Note: the PDK is modified. The flow below ran on IHP SG13G2 with a modified .lib file, in which the cells' delays, pin capacitances and power were randomly rescaled. The results are therefore not those of the original IHP SG13G2. The other PDK files (.lef, .gds, wire RC) are unchanged.

--- src/rtl/tt_mux_pkg.sv ---
// tt_mux_pkg: shared FSM state encoding and counter width for the slot mux controller.
package tt_mux_pkg;
  typedef enum logic [1:0] {ST_IDLE, ST_ACTIVE, ST_DRAIN, ST_GUARD} state_t;
  localparam int CNT_W = 8;
endpackage

--- src/rtl/tt_mux_ow_select.sv ---
// tt_mux_ow_select: picks one OW_W-wide slot output word out of the packed slot bus.
module tt_mux_ow_select #(
  parameter int NUM_SLOTS = 16,
  parameter int OW_W = 24,
  localparam int SW = $clog2(NUM_SLOTS)
) (
  input  logic [NUM_SLOTS*OW_W-1:0] ow_in,
  input  logic [SW-1:0]             idx,
  output logic [OW_W-1:0]           ow
);
  assign ow = ow_in[idx*OW_W +: OW_W];
endmodule

--- src/rtl/tt_mux_slot_ctrl.sv ---
// tt_mux_slot_ctrl: slot enable sequencer with drain/guard gaps between slot switches.
// Define TT_MUX_OW_REG_EN to register ow_out (one extra cycle of latency).
module tt_mux_slot_ctrl
  import tt_mux_pkg::*;
#(
  parameter int NUM_SLOTS = 16,
  parameter int IW_W = 18,
  parameter int OW_W = 24,
  parameter int DRAIN_CYCLES = 4,
  parameter int GUARD_CYCLES = 2,
  parameter logic [IW_W-1:0] IW_SAFE = '0,
  localparam int SW = $clog2(NUM_SLOTS)
) (
  input  logic                      clk,
  input  logic                      rst,
  input  logic                      sel_valid,
  output logic                      sel_ready,
  input  logic                      sel_off,
  input  logic [SW-1:0]             sel_addr,
  input  logic [IW_W-1:0]           iw_in,
  output logic [IW_W-1:0]           iw_out,
  output logic [NUM_SLOTS-1:0]      ena_out,
  input  logic [NUM_SLOTS*OW_W-1:0] ow_in,
  output logic [OW_W-1:0]           ow_out,
  output logic [SW-1:0]             active_slot,
  output logic                      busy
);
  state_t state, nxt;
  logic [CNT_W-1:0] cnt;
  logic [SW-1:0] pend;
  logic pend_vld, accept, req_en, done;
  logic [OW_W-1:0] ow_sel;
  assign sel_ready = !rst && (state == ST_IDLE || state == ST_ACTIVE);
  assign accept = sel_valid && sel_ready;
  assign req_en = !sel_off && int'(sel_addr) < NUM_SLOTS;
  assign done = cnt <= CNT_W'(1);
  assign busy = state == ST_DRAIN || state == ST_GUARD;
  assign ena_out = state == ST_ACTIVE ? NUM_SLOTS'(1) << active_slot : '0;
  always_comb begin
    nxt = state;
    if (state == ST_IDLE && accept && req_en) nxt = ST_GUARD;
    else if (state == ST_ACTIVE && accept) nxt = ST_DRAIN;
    else if (state == ST_DRAIN && done) nxt = pend_vld ? ST_GUARD : ST_IDLE;
    else if (state == ST_GUARD && done) nxt = ST_ACTIVE;
  end
  always_ff @(posedge clk) begin
    if (rst) begin
      state <= ST_IDLE;
      cnt <= '0;
      pend <= '0;
      pend_vld <= 1'b0;
      active_slot <= '0;
      iw_out <= IW_SAFE;
    end else begin
      state <= nxt;
      iw_out <= nxt == ST_ACTIVE ? iw_in : IW_SAFE;
      cnt <= (nxt == ST_DRAIN && state != ST_DRAIN) ? CNT_W'(DRAIN_CYCLES) :
             (nxt == ST_GUARD && state != ST_GUARD) ? CNT_W'(GUARD_CYCLES) :
             cnt != '0 ? cnt - 1'b1 : cnt;
      if (accept) begin
        pend <= sel_addr;
        pend_vld <= req_en;
      end
      if (state == ST_GUARD && nxt == ST_ACTIVE) begin
        active_slot <= pend;
        pend_vld <= 1'b0;
      end
    end
  end
  tt_mux_ow_select #(.NUM_SLOTS(NUM_SLOTS), .OW_W(OW_W)) u_ow_select (
    .ow_in(ow_in),
    .idx(active_slot),
    .ow(ow_sel)
  );
`ifdef TT_MUX_OW_REG_EN
  // Only words sampled while the slot stays enabled pass, so a switch never leaks a stale word.
  always_ff @(posedge clk) begin
    if (rst) ow_out <= '0;
    else ow_out <= (state == ST_ACTIVE && nxt == ST_ACTIVE) ? ow_sel : '0;
  end
`else
  assign ow_out = state == ST_ACTIVE ? ow_sel : '0;
`endif
endmodule

--- config.mk ---
export PLATFORM = ihp-sg13g2
export DESIGN_NAME = tt_mux_slot_ctrl
export DESIGN_NICKNAME = d
export VERILOG_FILES = /design/src/rtl/tt_mux_pkg.sv /design/src/rtl/tt_mux_ow_select.sv /design/src/rtl/tt_mux_slot_ctrl.sv
export SDC_FILE = /design/constraint.sdc
export NUM_CORES = 1
export LEC_CHECK = 0
export BUFFER_PORTS_ARGS = -buffer_cell sg13g2_buf_2
export CAP_MARGIN = 20
export CELL_PAD_IN_SITES_DETAIL_PLACEMENT = 0
export CELL_PAD_IN_SITES_GLOBAL_PLACEMENT = 1
export CORE_AREA = 18 18 206 209
export DETAILED_ROUTE_END_ITERATION = 10
export DIE_AREA = 0 0 224 227
export LIB_FILES = /design/modified/sg13g2_stdcell_typ_1p20V_25C.lib
export PLACE_DENSITY = 0.8
export SLEW_MARGIN = 20
export SYNTH_ARGS = -nofsm -noshare
export SYNTH_HDL_FRONTEND = slang
export SYNTH_SLANG_ARGS = --single-unit
--- constraint.sdc ---
create_clock -name clk -period 0.8 [get_ports clk]
set_clock_uncertainty 0.15 [all_clocks]
set_input_delay 0.04 -clock clk [delete_from_list [all_inputs] [get_ports clk]]
set_output_delay 0.04 -clock clk [all_outputs]
set_load 0.005 [all_outputs]
--- ihp-sg13g2_excerpts/config.mk ---
# Excerpt of ihp-sg13g2/config.mk
# The design's config.mk overrides what is set with ?=.
export DONT_USE_CELLS += \
sg13g2_lgcp_1 \
sg13g2_sighold \
sg13g2_slgcp_1 \
sg13g2_dfrbp_2
export CORE_MARGIN ?= 17.5
export PLACE_DENSITY ?= 0.65
export MIN_ROUTING_LAYER    ?= Metal2
export MAX_ROUTING_LAYER    ?= Metal5
--- ihp-sg13g2_excerpts/tech.lef ---
# Excerpt of ihp-sg13g2/lef/sg13g2_tech.lef
LAYER Metal2
  TYPE ROUTING ;
  DIRECTION VERTICAL ;
  PITCH 0.48 ;
  WIDTH 0.20 ;
END Metal2
LAYER Metal3
  TYPE ROUTING ;
  DIRECTION HORIZONTAL ;
  PITCH 0.42 ;
  WIDTH 0.20 ;
END Metal3
LAYER Metal4
  TYPE ROUTING ;
  DIRECTION VERTICAL ;
  PITCH 0.48 ;
  WIDTH 0.20 ;
END Metal4
LAYER Metal5
  TYPE ROUTING ;
  DIRECTION HORIZONTAL ;
  PITCH 0.42 ;
  WIDTH 0.20 ;
END Metal5
# Excerpt of ihp-sg13g2/lef/sg13g2_stdcell.lef
SITE CoreSite
  CLASS CORE ;
  SIZE 0.48 BY 3.78 ;
END CoreSite
--- ihp-sg13g2_excerpts/setRC.tcl ---
# Excerpt of ihp-sg13g2/setRC.tcl
# Resistance in kohm and capacitance in pF, per um of wire. Final timing uses extracted values instead.
set_layer_rc -layer Metal2 -resistance 2.53519E-03 -capacitance 1.69121E-04
set_layer_rc -layer Metal3 -resistance 1.54329E-03 -capacitance 1.82832E-04
set_layer_rc -layer Metal4 -resistance 6.31424E-04 -capacitance 1.66454E-04
set_layer_rc -layer Metal5 -resistance 6.84051E-04 -capacitance 8.57431E-05
set_wire_rc -signal -resistance 2.07259E-03 -capacitance 1.73072E-04
set_wire_rc -clock -resistance 2.48603E-03 -capacitance 1.44812E-04
--- ihp-sg13g2_excerpts/modified/cells.lib ---
/* Modified .lib (not the original IHP SG13G2 values) */
/* An excerpt, not the whole library; the values are the modified ones that the flow read. Cells:
   for some kinds of gate, the type with the most instances after synthesis (run 1). Some cells of
   the worst setup path after synthesis (run 1) are included. Some of that path's arcs have their
   delay table, with only the index points near the path's slews and loads. The other tables are
   samples, cut to their first index points. Other cells, attributes and tables are omitted. */
/* /design/modified/sg13g2_stdcell_typ_1p20V_25C.lib (modified) */
library (sg13g2_stdcell_typ_1p20V_25C) {
  delay_model : table_lookup;
  capacitive_load_unit (1,pf);
  leakage_power_unit : "1pW";
  time_unit : "1ns";
  voltage_unit : "1V";
  nom_voltage : 1.2;
  power_lut_template (POWER_7x7ds1) {
    variable_1 : input_transition_time;
    variable_2 : total_output_net_capacitance;
  }
  lu_table_template (TIMING_DELAY_7x7ds1) {
    variable_1 : input_net_transition;
    variable_2 : total_output_net_capacitance;
  }
  power_lut_template (passive_POWER_7x1ds1) {
    variable_1 : input_transition_time;
  }
  cell (sg13g2_a21oi_1) {
    area : 9.072;
    cell_leakage_power : 151.11;
    pin (Y) {
      direction : "output";
      function : "!((A1*A2)+B1)";
    }
    pin (A1) {
      direction : "input";
      capacitance : 0.00247141;
    }
    pin (A2) {
      direction : "input";
      capacitance : 0.00250058;
    }
    pin (B1) {
      direction : "input";
      capacitance : 0.0023602;
    }
  }
  cell (sg13g2_a21oi_2) {
    area : 14.5152;
    pin (Y) {
      direction : "output";
      function : "!((A1*A2)+B1)";
      timing () {
        related_pin : "A1";
        timing_sense : negative_unate;
        timing_type : combinational;
        cell_rise (TIMING_DELAY_7x7ds1) {
          index_1 ("0.0186, 0.0966, 0.174");
          index_2 ("0.001, 0.0468");
          values ( \
            "0.0298824, 0.124964", \
            "0.0471085, 0.147625", \
            "0.0561677, 0.166615" \
          );
        }
      }
    }
    pin (A1) {
      direction : "input";
      capacitance : 0.00476669;
    }
    pin (A2) {
      direction : "input";
      capacitance : 0.00498583;
    }
    pin (B1) {
      direction : "input";
      capacitance : 0.00462489;
    }
  }
  cell (sg13g2_and2_1) {
    area : 9.072;
    cell_leakage_power : 262.835;
    pin (X) {
      direction : "output";
      function : "(A*B)";
      timing () {
        related_pin : "B";
        timing_sense : positive_unate;
        timing_type : combinational;
        cell_rise (TIMING_DELAY_7x7ds1) {
          index_1 ("0.0186, 0.0966");
          index_2 ("0.001, 0.0234");
          values ( \
            "0.0701558, 0.13831", \
            "0.100764, 0.1697" \
          );
        }
      }
    }
    pin (A) {
      direction : "input";
      capacitance : 0.00200862;
    }
    pin (B) {
      direction : "input";
      capacitance : 0.00200353;
    }
  }
  cell (sg13g2_buf_1) {
    area : 7.2576;
    cell_leakage_power : 218.428;
    pin (X) {
      direction : "output";
      function : "A";
    }
    pin (A) {
      direction : "input";
      capacitance : 0.00185598;
    }
  }
  cell (sg13g2_buf_8) {
    area : 23.5872;
    pin (X) {
      direction : "output";
      function : "A";
      timing () {
        related_pin : "A";
        timing_sense : positive_unate;
        timing_type : combinational;
        cell_rise (TIMING_DELAY_7x7ds1) {
          index_1 ("0.0186, 0.0966");
          index_2 ("0.001, 0.1872");
          values ( \
            "0.0329635, 0.0759395", \
            "0.0552703, 0.0989401" \
          );
        }
      }
    }
    pin (A) {
      direction : "input";
      capacitance : 0.00702394;
    }
  }
  cell (sg13g2_dfrbpq_1) {
    area : 48.9888;
    cell_leakage_power : 627.935;
    pin (Q) {
      direction : "output";
      function : "IQ";
      timing () {
        related_pin : "CLK";
        timing_sense : non_unate;
        timing_type : rising_edge;
        cell_fall (TIMING_DELAY_7x7ds1) {
          index_1 ("0.0186, 0.0966, 0.174");
          index_2 ("0.001, 0.0234");
          values ( \
            "0.0987424, 0.133836", \
            "0.122812, 0.157986", \
            "0.138993, 0.174148" \
          );
        }
      }
    }
    pin (CLK) {
      direction : "input";
      capacitance : 0.00193878;
      internal_power () {
        rise_power (passive_POWER_7x1ds1) {
          index_1 ("0.0186, 0.0966, 0.174");
          values ( \
            "0.0130352, 0.0125794, 0.0126105" \
          );
        }
      }
    }
    pin (D) {
      direction : "input";
      capacitance : 0.000993734;
    }
    pin (RESET_B) {
      direction : "input";
      capacitance : 0.00356066;
    }
    ff (IQ,IQN) {
      clear : "RESET_B'";
      clocked_on : "CLK";
      next_state : "D";
    }
  }
  cell (sg13g2_inv_1) {
    area : 5.4432;
    cell_leakage_power : 131.047;
    pin (Y) {
      direction : "output";
      function : "!(A)";
      timing () {
        related_pin : "A";
        timing_sense : negative_unate;
        timing_type : combinational;
        cell_rise (TIMING_DELAY_7x7ds1) {
          index_1 ("0.0186, 0.0966");
          index_2 ("0.001, 0.0234");
          values ( \
            "0.0158348, 0.0653706", \
            "0.0306717, 0.0980818" \
          );
        }
      }
    }
    pin (A) {
      direction : "input";
      capacitance : 0.00237998;
    }
  }
  cell (sg13g2_mux2_1) {
    area : 18.144;
    cell_leakage_power : 369.509;
    pin (X) {
      direction : "output";
      function : "(!S*A0)+(S*A1)";
      timing () {
        related_pin : "A0";
        timing_sense : positive_unate;
        timing_type : combinational;
        cell_rise (TIMING_DELAY_7x7ds1) {
          index_1 ("0.0186, 0.0966, 0.174");
          index_2 ("0.001, 0.0234, 0.039");
          values ( \
            "0.0482127, 0.0913093, 0.118398", \
            "0.0698852, 0.113185, 0.140333", \
            "0.0846331, 0.128478, 0.155713" \
          );
        }
      }
      internal_power () {
        related_pin : "S";
        rise_power (POWER_7x7ds1) {
          index_1 ("0.0186, 0.0966");
          index_2 ("0.001, 0.0234, 0.039");
          values ( \
            "0.0142505, 0.0148481, 0.0148912", \
            "0.0141071, 0.0146744, 0.0147661" \
          );
        }
      }
    }
    pin (A0) {
      direction : "input";
      capacitance : 0.00236347;
    }
    pin (A1) {
      direction : "input";
      capacitance : 0.00245192;
    }
    pin (S) {
      direction : "input";
      capacitance : 0.00429276;
    }
  }
  cell (sg13g2_nand2b_1) {
    area : 9.072;
    cell_leakage_power : 222.509;
    pin (Y) {
      direction : "output";
      function : "!(!A_N*B)";
    }
    pin (A_N) {
      direction : "input";
      capacitance : 0.00159195;
    }
    pin (B) {
      direction : "input";
      capacitance : 0.00214801;
    }
  }
  cell (sg13g2_nand3_1) {
    area : 9.072;
    pin (Y) {
      direction : "output";
      function : "!(A*B*C)";
      timing () {
        related_pin : "B";
        timing_sense : negative_unate;
        timing_type : combinational;
        cell_fall (TIMING_DELAY_7x7ds1) {
          index_1 ("0.0186, 0.0966, 0.174");
          index_2 ("0.001, 0.0234, 0.039");
          values ( \
            "0.0303894, 0.107527, 0.160537", \
            "0.0452015, 0.127147, 0.180425", \
            "0.054969, 0.145128, 0.199336" \
          );
        }
      }
    }
    pin (A) {
      direction : "input";
      capacitance : 0.00204464;
    }
    pin (B) {
      direction : "input";
      capacitance : 0.00213674;
    }
    pin (C) {
      direction : "input";
      capacitance : 0.00211521;
    }
  }
  cell (sg13g2_nor2_1) {
    area : 7.2576;
    cell_leakage_power : 106.971;
    pin (Y) {
      direction : "output";
      function : "!(A+B)";
      internal_power () {
        related_pin : "B";
        rise_power (POWER_7x7ds1) {
          index_1 ("0.0186, 0.0966");
          index_2 ("0.001, 0.0234");
          values ( \
            "0.00186792, 0.00221729", \
            "0.00179816, 0.00200548" \
          );
        }
      }
    }
    pin (A) {
      direction : "input";
      capacitance : 0.00288865;
    }
    pin (B) {
      direction : "input";
      capacitance : 0.00277311;
    }
  }
  cell (sg13g2_nor4_2) {
    area : 21.7728;
    pin (Y) {
      direction : "output";
      function : "!(A+B+C+D)";
      timing () {
        related_pin : "A";
        timing_sense : negative_unate;
        timing_type : combinational;
        cell_rise (TIMING_DELAY_7x7ds1) {
          index_1 ("0.0186, 0.0966");
          index_2 ("0.001, 0.0468");
          values ( \
            "0.0689465, 0.239391", \
            "0.0847292, 0.255514" \
          );
        }
      }
    }
    pin (A) {
      direction : "input";
      capacitance : 0.00547094;
    }
    pin (B) {
      direction : "input";
      capacitance : 0.0054313;
    }
    pin (C) {
      direction : "input";
      capacitance : 0.00538846;
    }
    pin (D) {
      direction : "input";
      capacitance : 0.00525727;
    }
  }
  cell (sg13g2_o21ai_1) {
    area : 9.072;
    cell_leakage_power : 284.94;
    pin (Y) {
      direction : "output";
      function : "!((A1+A2)*B1)";
      timing () {
        related_pin : "A1";
        timing_sense : negative_unate;
        timing_type : combinational;
        cell_rise (TIMING_DELAY_7x7ds1) {
          index_1 ("0.0186, 0.0966, 0.174");
          index_2 ("0.001, 0.0234");
          values ( \
            "0.0534732, 0.178902", \
            "0.0762786, 0.204826", \
            "0.0911072, 0.227012" \
          );
        }
      }
    }
    pin (A1) {
      direction : "input";
      capacitance : 0.00225894;
    }
    pin (A2) {
      direction : "input";
      capacitance : 0.0022382;
    }
    pin (B1) {
      direction : "input";
      capacitance : 0.00215045;
    }
  }
  cell (sg13g2_or2_1) {
    area : 9.072;
    cell_leakage_power : 276.897;
    pin (X) {
      direction : "output";
      function : "(A+B)";
      timing () {
        related_pin : "A";
        timing_sense : positive_unate;
        timing_type : combinational;
        cell_rise (TIMING_DELAY_7x7ds1) {
          index_1 ("0.0186, 0.0966, 0.174");
          index_2 ("0.001, 0.0234");
          values ( \
            "0.03382, 0.0734046", \
            "0.0561182, 0.0960168", \
            "0.0704982, 0.110918" \
          );
        }
      }
    }
    pin (A) {
      direction : "input";
      capacitance : 0.00239469;
    }
    pin (B) {
      direction : "input";
      capacitance : 0.00222821;
    }
  }
  cell (sg13g2_tiehi) {
    area : 7.2576;
    cell_leakage_power : 134.713;
    pin (L_HI) {
      direction : "output";
      function : "1";
    }
  }
  cell (sg13g2_xnor2_1) {
    area : 14.5152;
    cell_leakage_power : 218.139;
    pin (Y) {
      direction : "output";
      function : "!(A^B)";
      timing () {
        related_pin : "A";
        timing_sense : non_unate;
        timing_type : combinational;
        cell_rise (TIMING_DELAY_7x7ds1) {
          index_1 ("0.0186, 0.0966, 0.174");
          index_2 ("0.001, 0.0234");
          values ( \
            "0.0288299, 0.0987999", \
            "0.043427, 0.115849", \
            "0.052495, 0.130575" \
          );
        }
      }
    }
    pin (A) {
      direction : "input";
      capacitance : 0.00387904;
    }
    pin (B) {
      direction : "input";
      capacitance : 0.00351093;
    }
  }
}
(results with the modified .lib)
# After elaboration in Yosys (flattened, before gate mapping)
# Index checks and enable logic that the tools add are counted.
totals:
  ff_bits: 37
  latchBits: 0
  ramBits: 0
  rom_bits: 0
  out_inout_bits: 64
  wordCells: 54
  mem_count: 0
classes:
  addsub: 1
  multipliers: 1
  div: 0
  magnitude_cmp: 1
  eq_ne: 8
  n_shift: 2
  muxes: 10
  bitwise_logic: 1
  reduce_logical: 22
ops:
  columns: ["op", "count"]
  rows:
  - ["$shiftx A384 B10 Y24", 1]
  - ["$mux W24", 1]
  - ["$mux W16", 1]
  - ["$shl A1 B4 Y16 const A", 1]
  - ["$logic_and A1 B1 Y1", 10]
  - ["$mux W2", 5]
  - ["$mux W3", 3]
  - ["$eq A2 B2 Y1 const B", 4]
  - ["$le A8 B1 Y1 const B", 1]
  - ["$reduce_bool A8 Y1", 1]
  - ["$sub A8 B1 Y8 const B", 1]
  - ["$mul A4 B2 Y6 const B", 1]
  - ["$reduce_or A2 Y1", 3]
  - ["$eq A2 B1 Y1 const B", 2]
  - ["$ne A2 B2 Y1 const B", 2]
  - ["$reduce_bool A3 Y1", 1]
  - ["$reduce_or A3 Y1", 1]
  - ["$logic_not A1 Y1", 2]
  - ["$logic_not A2 Y1", 1]
  - ["$logic_or A1 B1 Y1", 2]
  - ["$reduce_bool A2 Y1", 1]
  - ["$not A1 Y1", 1]

# Depth between registers and ports, before layout
# Gate-level depths: netlist (run 1).
depth:
  word_depth: 11
  ltp_mapped: 8
  ltp_nobuf: 4

# Cells and area by module
# Synthesis (run 1) repeated with hierarchy kept, for this count alone.
hier_totals:
  cells_unflattened: 408
  area_unflattened_um2: 8290.0
by_module_without_submodules:
  columns: ["mod", "n_inst", "cells_per_inst", "area_each_um2", "seq_area_each_um2"]
  rows:
  - ["tt_mux_ow_select", 1, 205, 4951.5, 0.0]
  - ["tt_mux_slot_ctrl", 1, 203, 3338.5, 1812.6]

# Least setup slack after synthesis (run 1)
# Ideal clock, no wire load.
synth_timing:
  kind: "reg2reg"
  start: "register cnt[7]"
  end: "register iw_out[0]"
  setup_ps: 74
  arrival_ps: 538
  required_time_ps: 576
  path_slack_ps: 38
  stages_incl_launch_ff: 7
  synth_period_minus_slack_ps: 762
  cell_sequence: "dfrbpq_1 -> nor4_2 -> nand3_1 -> a21oi_2 -> buf_8 -> buf_16 -> and2_1"
synth_between:
  elab_chain_len: 9
  word_cells_on_any_way: 10
  classes_between: "1 x order compare; 1 x eq/ne; 4 x mux; 1 x bitwise; 3 x reduce/logical"
synth_lines:
  columns: ["element", "line", "source"]
  rows:
  - ["from (decl)", "tt_mux_slot_ctrl.sv:29", "logic [CNT_W-1:0] cnt;"]
  - ["from (signal assigned)", "tt_mux_slot_ctrl.sv:57", "cnt <= (nxt == ST_DRAIN && state != ST_DRAIN) ? CNT_W'(DRAIN_CYCLES) :"]
  - ["$le A8 B1 Y1 (*)", "tt_mux_slot_ctrl.sv:36", "assign done = cnt <= CNT_W'(1);"]
  - ["$logic_and A1 B1 Y1", "tt_mux_slot_ctrl.sv:44", "else if (state == ST_GUARD && done) nxt = ST_ACTIVE;"]
  - ["$mux W2", "tt_mux_slot_ctrl.sv:44", null]
  - ["$mux W2 (*)", "tt_mux_slot_ctrl.sv:43", "else if (state == ST_DRAIN && done) nxt = pend_vld ? ST_GUARD : ST_IDLE;"]
  - ["$mux W2 (*)", "tt_mux_slot_ctrl.sv:42", "else if (state == ST_ACTIVE && accept) nxt = ST_DRAIN;"]
  - ["$mux W2 (*)", "tt_mux_slot_ctrl.sv:41", "if (state == ST_IDLE && accept && req_en) nxt = ST_GUARD;"]
  - ["$eq A2 B1 Y1 (*)", "tt_mux_slot_ctrl.sv:56", "iw_out <= nxt == ST_ACTIVE ? iw_in : IW_SAFE;"]
  - ["$not A1 Y1 (no line) (*)", null, null]
  - ["$reduce_or A2 Y1 (no line) (*)", null, null]
  - ["to (signal assigned)", "tt_mux_slot_ctrl.sv:56", null]
  - ["to (decl)", "tt_mux_slot_ctrl.sv:21", "output logic [IW_W-1:0] iw_out,"]
# Every way passes the cells marked *; elsewhere a longest branch is shown, timed or not.
# A chain may end at the register's enable or synchronous reset.

# Worst setup path in the final report (run 1)
layout_timing:
  start: "register active_slot[1]"
  end: "output port ow_out[12]"
layout_between:
  elab_chain_len: 3
layout_lines:
  columns: ["element", "line", "source"]
  rows:
  - ["from (decl)", "tt_mux_slot_ctrl.sv:25", "output logic [SW-1:0] active_slot,"]
  - ["from (signal assigned)", "tt_mux_slot_ctrl.sv:65", "active_slot <= pend;"]
  - ["$mul A4 B2 Y6", "tt_mux_ow_select.sv:11", "assign ow = ow_in[idx*OW_W +: OW_W];"]
  - ["$shiftx A384 B10 Y24", "tt_mux_ow_select.sv:11", null]
  - ["$mux W24", "tt_mux_slot_ctrl.sv:82", "assign ow_out = state == ST_ACTIVE ? ow_sel : '0;"]
  - ["to (decl)", "tt_mux_slot_ctrl.sv:24", "output logic [OW_W-1:0] ow_out,"]
# Every way passes these cells.

# Use of the excerpt's cells after synthesis (run 1)
synth_cells_by_type:
  columns: ["lib_cell", "count", "total_area_um2"]
  rows:
  - ["nor2_1", 111, 805.6]
  - ["nand2b_1", 78, 707.6]
  - ["mux2_1", 76, 1378.9]
  - ["o21ai_1", 75, 680.4]
  - ["buf_1", 49, 355.6]
  - ["dfrbpq_1", 37, 1812.6]
  - ["a21oi_1", 36, 326.6]
  - ["and2_1", 21, 190.5]
  - ["buf_8", 4, 94.3]
  - ["inv_1", 4, 21.8]
  - ["nand3_1", 3, 27.2]
  - ["or2_1", 3, 27.2]
  - ["nor4_2", 1, 21.8]
  - ["a21oi_2", 1, 14.5]
  - ["xnor2_1", 1, 14.5]
  - ["tiehi", 1, 7.3]
  - ["other types (15)", 166, 2543.8]
  - ["total", 667, 9030.3]

# Worst setup path after synthesis (run 1), arc by arc
# Ideal clock, no wire load.
synth_launch:
  kind: "reg2reg"
  launch_clk_at_ns: 0.0000
synth_path_arcs:
  columns: ["lib_cell", "arc", "edge_in_out", "input_slew_ns", "load_pF", "cell_delay_ns", "out_arrival_ns"]
  rows:
  - ["dfrbpq_1", "CLK->Q", "rise->fall", 0.0000, 0.0127, 0.1113, 0.1113]
  - ["nor4_2", "A->Y", "fall->rise", 0.0307, 0.0197, 0.1409, 0.2522]
  - ["nand3_1", "B->Y", "rise->fall", 0.1386, 0.0098, 0.0846, 0.3368]
  - ["a21oi_2", "A1->Y", "fall->rise", 0.0657, 0.0071, 0.0535, 0.3902]
  - ["buf_8", "A->X", "rise->rise", 0.0393, 0.0306, 0.0457, 0.4360]
  - ["buf_16", "A->X", "rise->rise", 0.0174, 0.0205, 0.0350, 0.4710]
  - ["and2_1", "B->X", "rise->rise", 0.0113, 0.0010, 0.0672, 0.5382]
synth_path_end:
  arrival_ns: 0.5382
  required_time_ns: 0.5763
  path_slack_ns: 0.0382

(results with the modified .lib)
==> results of run 1 <==
-- layout by cell type (no fill, tap or decap) --
cell             n
dlygate4sd3_1   25
mux4_1          24
nor3_2           7
nand3b_1         2
nand2_1          9
mux2_2           2
xnor2_1          1
buf_4           10
nor3_1           8
nand2b_1        78
o21ai_1         75
mux2_1          75
dfrbpq_2         4
nor2_1          98
dfrbpq_1        33
nand4_1          2
a221oi_1        26
a21o_1          25
buf_2          539
nor2b_1         11
or3_1            1
buf_8           38
a21oi_1         33
nor4_1           6
nor2_2          13
nor2b_2          2
or2_2            1
and2_1          21
a21oi_2          4
buf_16           7
buf_1           75
or2_1            2
nand2_2          1
inv_1            4
nand3_1          3
tiehi           37
nor4_2          21
-- routing by layer --
| layer | vias up | share of wire, % |
|---|---|---|
| Metal3 | 173 | 48 |
| Metal5 | - | 0 |
| Metal2 | 3463 | 49 |
| Metal1 | 3719 | - |
| Metal4 | 0 | 3.0 |
-- sequential cells by signal (all words and copies together), names as in the netlist --
| register | cells |
|---|---|
| pend | 4 |
| iw_out | 18 |
| state | 2 |
| cnt | 8 |
| active_slot | 4 |
| pend_vld | 1 |
-- path summary, 6_finish.rpt --
path | startpoint | to | slack, ps
setup / recovery | active_slot[1] | ow_out[12] | -140
setup reg to reg | cnt[6] | iw_out[9] | 30
hold reg to reg | pend[2] | pend[2] | 20
hold / removal | pend[2] | pend[2] | 20
-- cells by family after synthesis --
kind of cell    count (synthesis)  synth area share, %
other cells                     1              0.08037
flops                          37                20.07
compound gates                163                19.01
simple gates                  286                27.21
buf+inv                        78                7.856
xor+xnor                        1               0.1607
mux                           101                25.62
-- critical path, cell delays in order, from the launching register on --
cell	delay [ps]
dfrbpq_2	120
buf_8	50
buf_16	40
buf_16	40
buf_16	40
o21ai_1	140
buf_2	70
a21oi_2	30
a21o_1	80
buf_2	50
-- layout make-up --
| type | count | share of cell area, % |
|---|---|---|
| clock buffers | 12 | 1.483 |
| inverters | 4 | 0.1348 |
| multi-input cells | 551 | 42.35 |
| flip-flops and latches | 37 | 11.27 |
| tie cells | 37 | 1.663 |
| repair buffers | 682 | 43.10 |
-- timing repair --
action | in CTS | in global routing
cloned | 0 | 0
pin swaps | 40 | 40
hold endpoints to repair | 37 | 0
gates resized for setup | 102 | 62
endpoints found under the setup margin | 34 | 64
hold buffers | 25 | 0
setup buffers | 8 | 12
-- through the flow --
stage,worst slack [ps],utilization (%)
floorplan,38.15,-
global placement,-141.4,40.04
detailed placement,-206.5,40.06
CTS,-146.6,44.08
global route,-187.5,45.53
finish,-144.2,45.53
-- power by group through the flow --
stage	combinational [W]	sequential, W	clock (W)
4_1_cts	0.00199	0.00311	0.00164
3_5_place_dp	0.00185	0.00313	0
5_1_grt	0.00220	0.00312	0.00171
2_1_floorplan	0.000785	0.00312	0
6_report	0.00206	0.00312	0.00160
3_3_place_gp	0.00184	0.00312	0
==> reports/summary.txt, run 1 <==
================================================================================
Prevailing post-synth register cell ...............................     dfrbpq_1
NumNets Final .....................................................         1732
Max-slew violation count ..........................................            0
Cell area reported after detailed placement .......................    14210 µm²
Hold Path Cell Cnt ................................................            2
Via count of the first global-routing pass ........................         7644
Top cell types by occurrence after synthesis ...................... nor2_1, nand2b_1, mux2_1, o21ai_1, buf_1
Number of warnings issued by yosys ................................            1
Leakage power .....................................................      2916 nW
WS Path Type ......................................................      reg2out
First-pass GRT wire length ........................................     60390 µm
Finished Cell Area ................................................    16150 µm²
Final setup fails .................................................           24
Violations in the final reports ................................... negative setup slack
Final worst path period need ......................................     944.2 ps
Power Total .......................................................   0.006786 W
Clock-pin slew on the worst setup and hold paths ..................        10 ps
Portion of total power attributed to the clock network ............        23.7%
CTS tree ..........................................................         done
DR vias ...........................................................         7355
Worst slew slack as a fraction of its limit .......................       93.36%
Biggest fanout along the worst timing path ........................            6
Later-pin clock latency in the skew report ........................        90 ps
Detailed-routing iteration count for the pre-antenna-repair pass ..            5
Starting Density ..................................................       25.46%
Slew at the pin closest to its max-slew limit .....................     166.6 ps
Setup total negative slack ........................................     -2649 ps
Detail-routed via count per cell ..................................        5.559
Cell total after placement ........................................         1267
Number of placement rows ..........................................           50
Combined global-route utilization of all metal layers .............       10.77%
Kind of start point of the critical path ..........................    flip-flop
# diodes ..........................................................            0
Number of library cell types mapped by synthesis ..................           31
Data required time of the critical path ...........................       610 ps
Combinational group share of total power ..........................        30.4%
DR DRC count ......................................................            0
Area of combinational cells with multiple inputs ..................     6840 µm²
Metal2 GRT Util ...................................................       24.49%
Slack of the critical path ........................................    -144.2 ps
Number of non-filler instances in the completed layout ............         1323
Max H-tree Level ..................................................            3
RSZ-0062 raised after global routing ..............................         true
CP endpoint kind ..................................................  output port
Max-fanout violation count ........................................            0
Metal2 Routed Length ..............................................     21670 µm
Number of buffers inserted during clock tree synthesis ............            9
Cell type contributing the most total cell area after synthesis ...     dfrbpq_1
Half-perimeter wire length after detailed placement ...............     39030 µm
Max frequency .....................................................     1059 MHz
Routed wirelength normalized by instance count ....................     33.44 µm
Sequential share of power .........................................        45.9%
GR Metal3 Demand/Resource .........................................       18.84%
Period utilisation layout .........................................       118.0%
Final hold violation count ........................................            0
Total Routed Length ...............................................     44250 µm
Remaining antenna violation count .................................            0
Metal3 layer wire length in the routed design .....................     21260 µm
Core footprint ....................................................    35470 µm²
Width of the die ..................................................       224 µm
Metal4 GRT Util ...................................................      0.4090%
Mean post-synth cell area .........................................    13.54 µm²
Final estimated routing congestion in global placement ............       0.6502
Max Buffers Root-to-Sink ..........................................            2
Area taken by flip-flops and latches ..............................     1820 µm²
Data arrival time of the critical path ............................       750 ps
Total Metal4 wirelength after detailed routing ....................      1310 µm
Share of cells above drive strength 1 .............................       49.06%
Psw ...............................................................   0.001054 W
Overall die height ................................................       227 µm
Num tapcells ......................................................            0
DRT iter0 DRCs ....................................................          440
Largest net degree at the start of global routing .................            9
Register area share after synthesis ...............................       20.07%
Worst voltage drop across the vdd grid ............................   0.008074 V
Number of port buffers ............................................          473
Internal ..........................................................   0.005728 W
Seq cells post-synth ..............................................           37
Overall overflow remaining after global route .....................            0
Number of antenna violations at the first check in global routing .            0
FILL cells ........................................................         2271
Path class of the lowest-slack min-delay path .....................      reg2reg
Most common cell in the netlist ...................................       nor2_1
Number of standard cells after synthesis ..........................          667
Top Usage Layer GRT ...............................................       Metal2
Result of the run ................................................. finished, violations left
Top-area cell type share of the netlist area ......................       20.07%
Total standard cell area after synthesis ..........................     9030 µm²
Number of max-capacitance violations reported .....................            0
Depth of the most critical reg-to-reg path ........................            5
Number of primary I/O pins ........................................          474
Hold_ws ...........................................................     24.71 ps
Floorplan die area ................................................    50850 µm²
Sw Share ..........................................................       15.54%
Area Overhead vs Synth ............................................       78.86%
Cell chosen for the clock root ....................................        buf_8
Synth top area cells .............................................. dfrbpq_1, mux2_1, mux4_1
Clock sinks .......................................................           37
Power per unit of standard cell area .............................. 420.1 nW/µm²
================================================================================
(Power assumes the default switching activity.)
==> run 2, diff against run 1 <==
- BUFFER_PORTS_ARGS: -buffer_cell sg13g2_buf_2 -> -buffer_cell sg13g2_buf_1
(results with the modified .lib)
==> reports/summary.txt, run 2 (synthesis gave the netlist of run 1 again) <==
================================================================================
Result of the run ................................................. finished, violations left
Violations in the final reports ................................... negative setup slack
Floorplan die area ................................................    50850 µm²   unchanged
Area Overhead vs Synth ............................................       67.55%
Kind of start point of the critical path ..........................    flip-flop
Num tapcells ......................................................            0   unchanged
End of the worst register-to-register path ........................    iw_out[9]
Slack of the critical path ........................................    -134.4 ps   +9.787 ps
RSZ-0062 raised after global routing ..............................         true
Register-to-register setup slack ..................................        40 ps   about the same
Period utilisation layout .........................................       116.8%   -1.2 points
Remaining antenna violation count .................................            0   unchanged
Depth of the most critical reg-to-reg path ........................            6   +1
Final hold violation count ........................................            0   unchanged
Detail-routed via count per cell ..................................        5.537   -0.41%
Crit-path cells ................................................... buf_8 -> buf_8 -> buf_2 -> buf_2 -> mux2_1 -> nor2_1 -> a221oi_1 -> a21o_1 -> buf_2
CTS tree ..........................................................         done
Hold Path Cell Cnt ................................................            2   unchanged
Number of port buffers ............................................          473   unchanged
Number of antenna violations at the first check in global routing .            0   unchanged
Max-fanout violation count ........................................            0   unchanged
Number of non-filler instances in the completed layout ............         1314   -0.68%
Width of the die ..................................................       224 µm   unchanged
Slew at the pin closest to its max-slew limit .....................     136.7 ps   -29.88 ps
Setup total negative slack ........................................     -2485 ps   +163.7 ps
Biggest fanout along the worst timing path ........................            7   +1
Clock sinks .......................................................           37   unchanged
DR vias ...........................................................         7275   -1.1%
Routed wirelength normalized by instance count ....................     32.68 µm   -2.3%
Data arrival time of the critical path ............................       740 ps   about the same
Worst Hold Launch .................................................      pend[3]
DRT iter0 DRCs ....................................................          529   +20%
Data required time of the critical path ...........................       610 ps   about the same
Final setup fails .................................................           24   unchanged
Largest register FFs ..............................................           18   unchanged
Combined global-route utilization of all metal layers .............       10.54%   -0.24 points
Max Buffers Root-to-Sink ..........................................            2   unchanged
Share of cells above drive strength 1 .............................       14.92%   -34 points
Max H-tree Level ..................................................            3   unchanged
CP endpoint kind ..................................................  output port
Half-perimeter wire length after detailed placement ...............     37860 µm   -3.0%
Via count of the first global-routing pass ........................         7712   +0.89%
Path class of the lowest-slack min-delay path .....................      reg2reg
NumNets Final .....................................................         1723   -0.52%
Detailed-routing iteration count for the pre-antenna-repair pass ..            4   -1
Max frequency .....................................................     1070 MHz   +1.0%
DR DRC count ......................................................            0   unchanged
Number of buffers inserted during clock tree synthesis ............            9   unchanged
Power per unit of standard cell area .............................. 427.2 nW/µm²   +1.7%
Total Routed Length ...............................................     42940 µm   -2.9%
Cell total after placement ........................................         1268   +0.079%
Largest registers ................................................. iw_out (18), cnt (8)
Worst Hold Path EP ................................................      pend[3]
# diodes ..........................................................            0   unchanged
Top reg by flops ..................................................       iw_out
Later-pin clock latency in the skew report ........................        90 ps   about the same
Leakage power .....................................................      3009 nW   +3.2%
Worst voltage drop across the vdd grid ............................   0.008384 V   +3.8%
Number of placement rows ..........................................           50   unchanged
Core footprint ....................................................    35470 µm²   unchanged
Most common cell after layout, fill and taps aside ................        buf_1
Crit-path max cell delay ..........................................       120 ps   -20 ps
RR Startpoint .....................................................     state[1]
Max-slew violation count ..........................................            0   unchanged
WS Path Type ......................................................      reg2out
Number of primary I/O pins ........................................          474   unchanged
Largest net degree at the start of global routing .................            9   unchanged
Cell chosen for the clock root ....................................        buf_8
Final worst path period need ......................................     934.4 ps   -9.787 ps
First-pass GRT wire length ........................................     59530 µm   -1.4%
Fraction of the core area covered by cells at the end of the flow .       42.65%   -2.9 points
Dominant cell type by count on the critical path ..................        buf_2
Slowest stage cell, crit path .....................................     dfrbpq_2
Worst slew slack as a fraction of its limit .......................       94.55%   +1.2 points
Number of max-capacitance violations reported .....................            0   unchanged
Overall die height ................................................       227 µm   unchanged
Overall overflow remaining after global route .....................            0   unchanged
Clock-pin slew on the worst setup and hold paths ..................        10 ps   about the same
Commonest cells after routing, fill and taps aside ................ buf_1, nor2_1, buf_2, nand2b_1, mux2_1
FILL cells ........................................................         2320   +2.2%
Power Total .......................................................   0.006464 W   -4.7%
Starting Density ..................................................       25.46%   unchanged
Final estimated routing congestion in global placement ............       0.6370   -2.0%
================================================================================
==> run 2: layer usage <==
| layer | global-route usage, % | vias to the layer above | routed length (µm) |
|---|---|---|---|
| Metal5 | 0 | - | 0 |
| Metal4 | 0.09572 | 0 | 1310 |
| Metal3 | 18.31 | 190 | 20550 |
| Metal2 | 24.40 | 3384 | 21090 |
| Metal1 | - | 3701 | - |
==> run 2: repair_timing <==
action / 4_1_cts / 5_1_grt
hold endpoints to repair: 26 / 0
gates resized for setup: 113 / 53
pin swaps: 38 / 28
hold buffers: 25 / 0
setup endpoints to repair: 42 / 51
setup buffers: 3 / 7
==> run 2: through the flow <==
step	setup slack (ps)	hold slack [ps]	instance area [µm²]
floorplan	38.15	-48.91	9292
global placement	-126.1	-12.46	13380
detailed placement	-107.3	-11.19	13380
CTS	-137.5	27.49	14760
global route	-185.4	36.49	15130
finish	-134.4	24.77	15130
==> run 2: how the worst max path moves through the flow <==
stage	start	to	slack, ps	depth (start not counted)
after CTS	active_slot[1]	ow_out[12]	-140	9
after global placement	active_slot[1]	ow_out[5]	-130	8
after global routing	active_slot[1]	ow_out[12]	-190	9
final	active_slot[1]	ow_out[19]	-130	9
after floorplan	cnt[7]	iw_out[0]	40	6
after detailed placement	active_slot[1]	ow_out[5]	-110	8
==> run 2: cell type report <==
| class | count | area [µm²] | area share, % |
|---|---|---|---|
| inverters | 4 | 21.77 | 0.1439 |
| flip-flops and latches | 37 | 1823 | 12.05 |
| multi-input cells | 551 | 6809 | 45.01 |
| repair buffers | 673 | 5968 | 39.44 |
| tie cells | 37 | 268.5 | 1.775 |
| clock buffers | 12 | 239.5 | 1.583 |
==> run 2: report_power, final <==
part / switching [W] / internal [W] / total, W
Combinational: 0.000594 / 0.00114 / 0.00174
Clock: 0.000408 / 0.00119 / 0.00161
Sequential: 0.0000327 / 0.00309 / 0.00312
==> run 2: worst max-delay path: cells and delay by family (launching register included) <==
family / cells / cell delay (ps)
muxes: 1 / 80
buffers and inverters: 5 / 260
and+or+nand+nor: 1 / 20
DFF: 1 / 120
AOI/OAI and AO/OA: 2 / 170
==> run 3, diff against run 2 <==
- PLACE_DENSITY: 0.8 -> default
- PLACE_DENSITY_LB_ADDON: default -> 0.1
(results with the modified .lib)
==> reports/summary.txt, run 3 (synthesis gave the netlist of run 1 again) <==
================================================================================
Commonest cells after routing, fill and taps aside ................ buf_1, nor2_1, buf_2, mux2_1
Total Routed Length ...............................................     41890 µm   -2.4%
Overall die height ................................................       227 µm   unchanged
Starting Density ..................................................       25.46%   unchanged
Biggest fanout along the worst timing path ........................            8   +1
DR DRC count ......................................................            0   unchanged
Max Buffers Root-to-Sink ..........................................            2   unchanged
Core footprint ....................................................    35470 µm²   unchanged
NumNets Final .....................................................         1728   +0.29%
Floorplan die area ................................................    50850 µm²   unchanged
Power per unit of standard cell area .............................. 422.0 nW/µm²   -1.2%
# diodes ..........................................................            0   unchanged
Final worst path period need ......................................     929.5 ps   -4.832 ps
Num tapcells ......................................................            0   unchanged
Largest register FFs ..............................................           18   unchanged
Slowest stage cell, crit path .....................................     a221oi_1
Leakage power .....................................................      2965 nW   -1.4%
DRT iter0 DRCs ....................................................          376   -29%
Half-perimeter wire length after detailed placement ...............     37040 µm   -2.2%
Number of placement rows ..........................................           50   unchanged
Max frequency .....................................................     1076 MHz   +0.52%
GR Metal3 Demand/Resource .........................................       17.86%   -0.45 points
Worst slew slack as a fraction of its limit .......................       92.89%   -1.7 points
Final estimated routing congestion in global placement ............       0.6359   -0.17%
Path class of the lowest-slack min-delay path .....................      reg2reg
Period utilisation layout .........................................       116.2%   -0.60 points
DR vias ...........................................................         7020   -3.5%
Cell area reported after detailed placement .......................    13410 µm²   +0.20%
Cell chosen for the clock root ....................................        buf_8
Clock sinks .......................................................           37   unchanged
CTS tree ..........................................................         done
Number of primary I/O pins ........................................          474   unchanged
Max H-tree Level ..................................................            3   unchanged
Width of the die ..................................................       224 µm   unchanged
Worst voltage drop across the vdd grid ............................   0.008390 V   about the same
Crit-path cells ................................................... buf_8 -> buf_8 -> buf_16 -> buf_16 -> nand2b_1 -> o21ai_1 -> a221oi_1 -> buf_2 -> a21o_1 -> buf_2
Metal3 layer wire length in the routed design .....................     19960 µm   -2.9%
Finished Cell Area ................................................    15370 µm²   +1.6%
Crit-path max cell delay ..........................................       130 ps   about the same
Metal4 GRT Util ...................................................     0.07832%   -0.017 points
Register-to-register setup slack ..................................        10 ps   -30 ps
Final hold violation count ........................................            0   unchanged
Detailed-routing iteration count for the pre-antenna-repair pass ..            4   unchanged
Clock-pin slew on the worst setup and hold paths ..................        10 ps   about the same
Data required time of the critical path ...........................       610 ps   about the same
Combined global-route utilization of all metal layers .............       10.38%   -0.16 points
Max-slew violation count ..........................................            0   unchanged
WS Path Type ......................................................      reg2out
Largest net degree at the start of global routing .................            9   unchanged
Remaining antenna violation count .................................            0   unchanged
Violations in the final reports ................................... negative setup slack
Top reg by flops ..................................................       iw_out
Final setup fails .................................................           24   unchanged
Later-pin clock latency in the skew report ........................        90 ps   about the same
Overall overflow remaining after global route .....................            0   unchanged
Result of the run ................................................. finished, violations left
Metal2 Routed Length ..............................................     20910 µm   -0.85%
Most common cell after layout, fill and taps aside ................        buf_1
Metal2 GRT Util ...................................................       24.27%   -0.13 points
Top Usage Layer GRT ...............................................       Metal2
Area Overhead vs Synth ............................................       70.20%
Hold_ws ...........................................................     24.31 ps   -0.4660 ps
Number of buffers inserted during clock tree synthesis ............            9   unchanged
Combined buffer and inverter count along the critical path ........            6   +1
Share of cells above drive strength 1 .............................       16.38%   +1.5 points
Number of max-capacitance violations reported .....................            0   unchanged
Power Total .......................................................   0.006486 W   +0.35%
Routed wirelength normalized by instance count ....................     31.76 µm   -2.8%
CP endpoint kind ..................................................  output port
Kind of start point of the critical path ..........................    flip-flop
Fraction of the core area covered by cells at the end of the flow .       43.33%   +0.68 points
Largest registers ................................................. iw_out (18), cnt (8)
RSZ-0062 raised after global routing ..............................         true
Max-fanout violation count ........................................            0   unchanged
Slew at the pin closest to its max-slew limit .....................     178.4 ps   +41.62 ps
Number of antenna violations at the first check in global routing .            0   unchanged
Detail-routed via count per cell ..................................        5.322   -3.9%
CP delay by family, top ........................................... buffers and inverters
Via count of the first global-routing pass ........................         7675   -0.48%
Data arrival time of the critical path ............................       740 ps   about the same
First-pass GRT wire length ........................................     58310 µm   -2.0%
Total Metal4 wirelength after detailed routing ....................      1028 µm   -22%
Number of port buffers ............................................          473   unchanged
Slack of the critical path ........................................    -129.5 ps   +4.832 ps
================================================================================
[run 3: worst reg2reg max path, stage by stage, from the launching register on]
cell and delay, ps:
dfrbpq_2 110, nor4_2 120, nand3_1 80, a21oi_2 100, buf_2 70, and2_1 80
[run 3: report_power, final]
group,internal (W),switching (W)
sequential,0.00308,0.0000324
clock,0.00120,0.000438
combinational,0.00118,0.000557
[run 3: per-layer routing]
| metal | share of wire (%) | up-vias |
|---|---|---|
| Metal2 | 50 | 3217 |
| Metal4 | 2.5 | 0 |
| Metal1 | - | 3710 |
| Metal5 | 0 | - |
| Metal3 | 48 | 93 |
[run 3: final cells by class]
class | instances | area, µm²
Timing Repair Buffer | 678 | 6185
Tie cell | 37 | 268.5
Fill cell | 2357 | 20100
Multi-Input combinational cell | 551 | 6835
Inverter | 4 | 21.77
Clock buffer | 12 | 239.5
Sequential cell | 37 | 1820
[run 3: path summary, 6_finish.rpt]
| kind | to | from | cells after the start |
|---|---|---|---|
| min | pend[0] | pend[0] | 2 |
| max reg2reg | iw_out[0] | cnt[4] | 5 |
| max | ow_out[6] | active_slot[1] | 10 |
| min reg2reg | pend[0] | pend[0] | 2 |
[run 3: repair_timing]
action | in CTS | in global routing
setup endpoints to repair | 30 | 58
endpoints found under the hold margin | 25 | 0
resized for setup | 145 | 65
pin swaps | 41 | 48
hold buffers | 25 | 0
setup buffers | 7 | 7
[run 3: metrics by stage]
stage,TNS (ps),instances,setup WS [ps]
floorplan,0,703,38.15
global placement,-1700,1272,-127.5
detailed placement,-2102,1272,-133.4
CTS,-2712,1315,-145.9
global route,-4280,1319,-199.1
finish,-2437,1319,-129.5
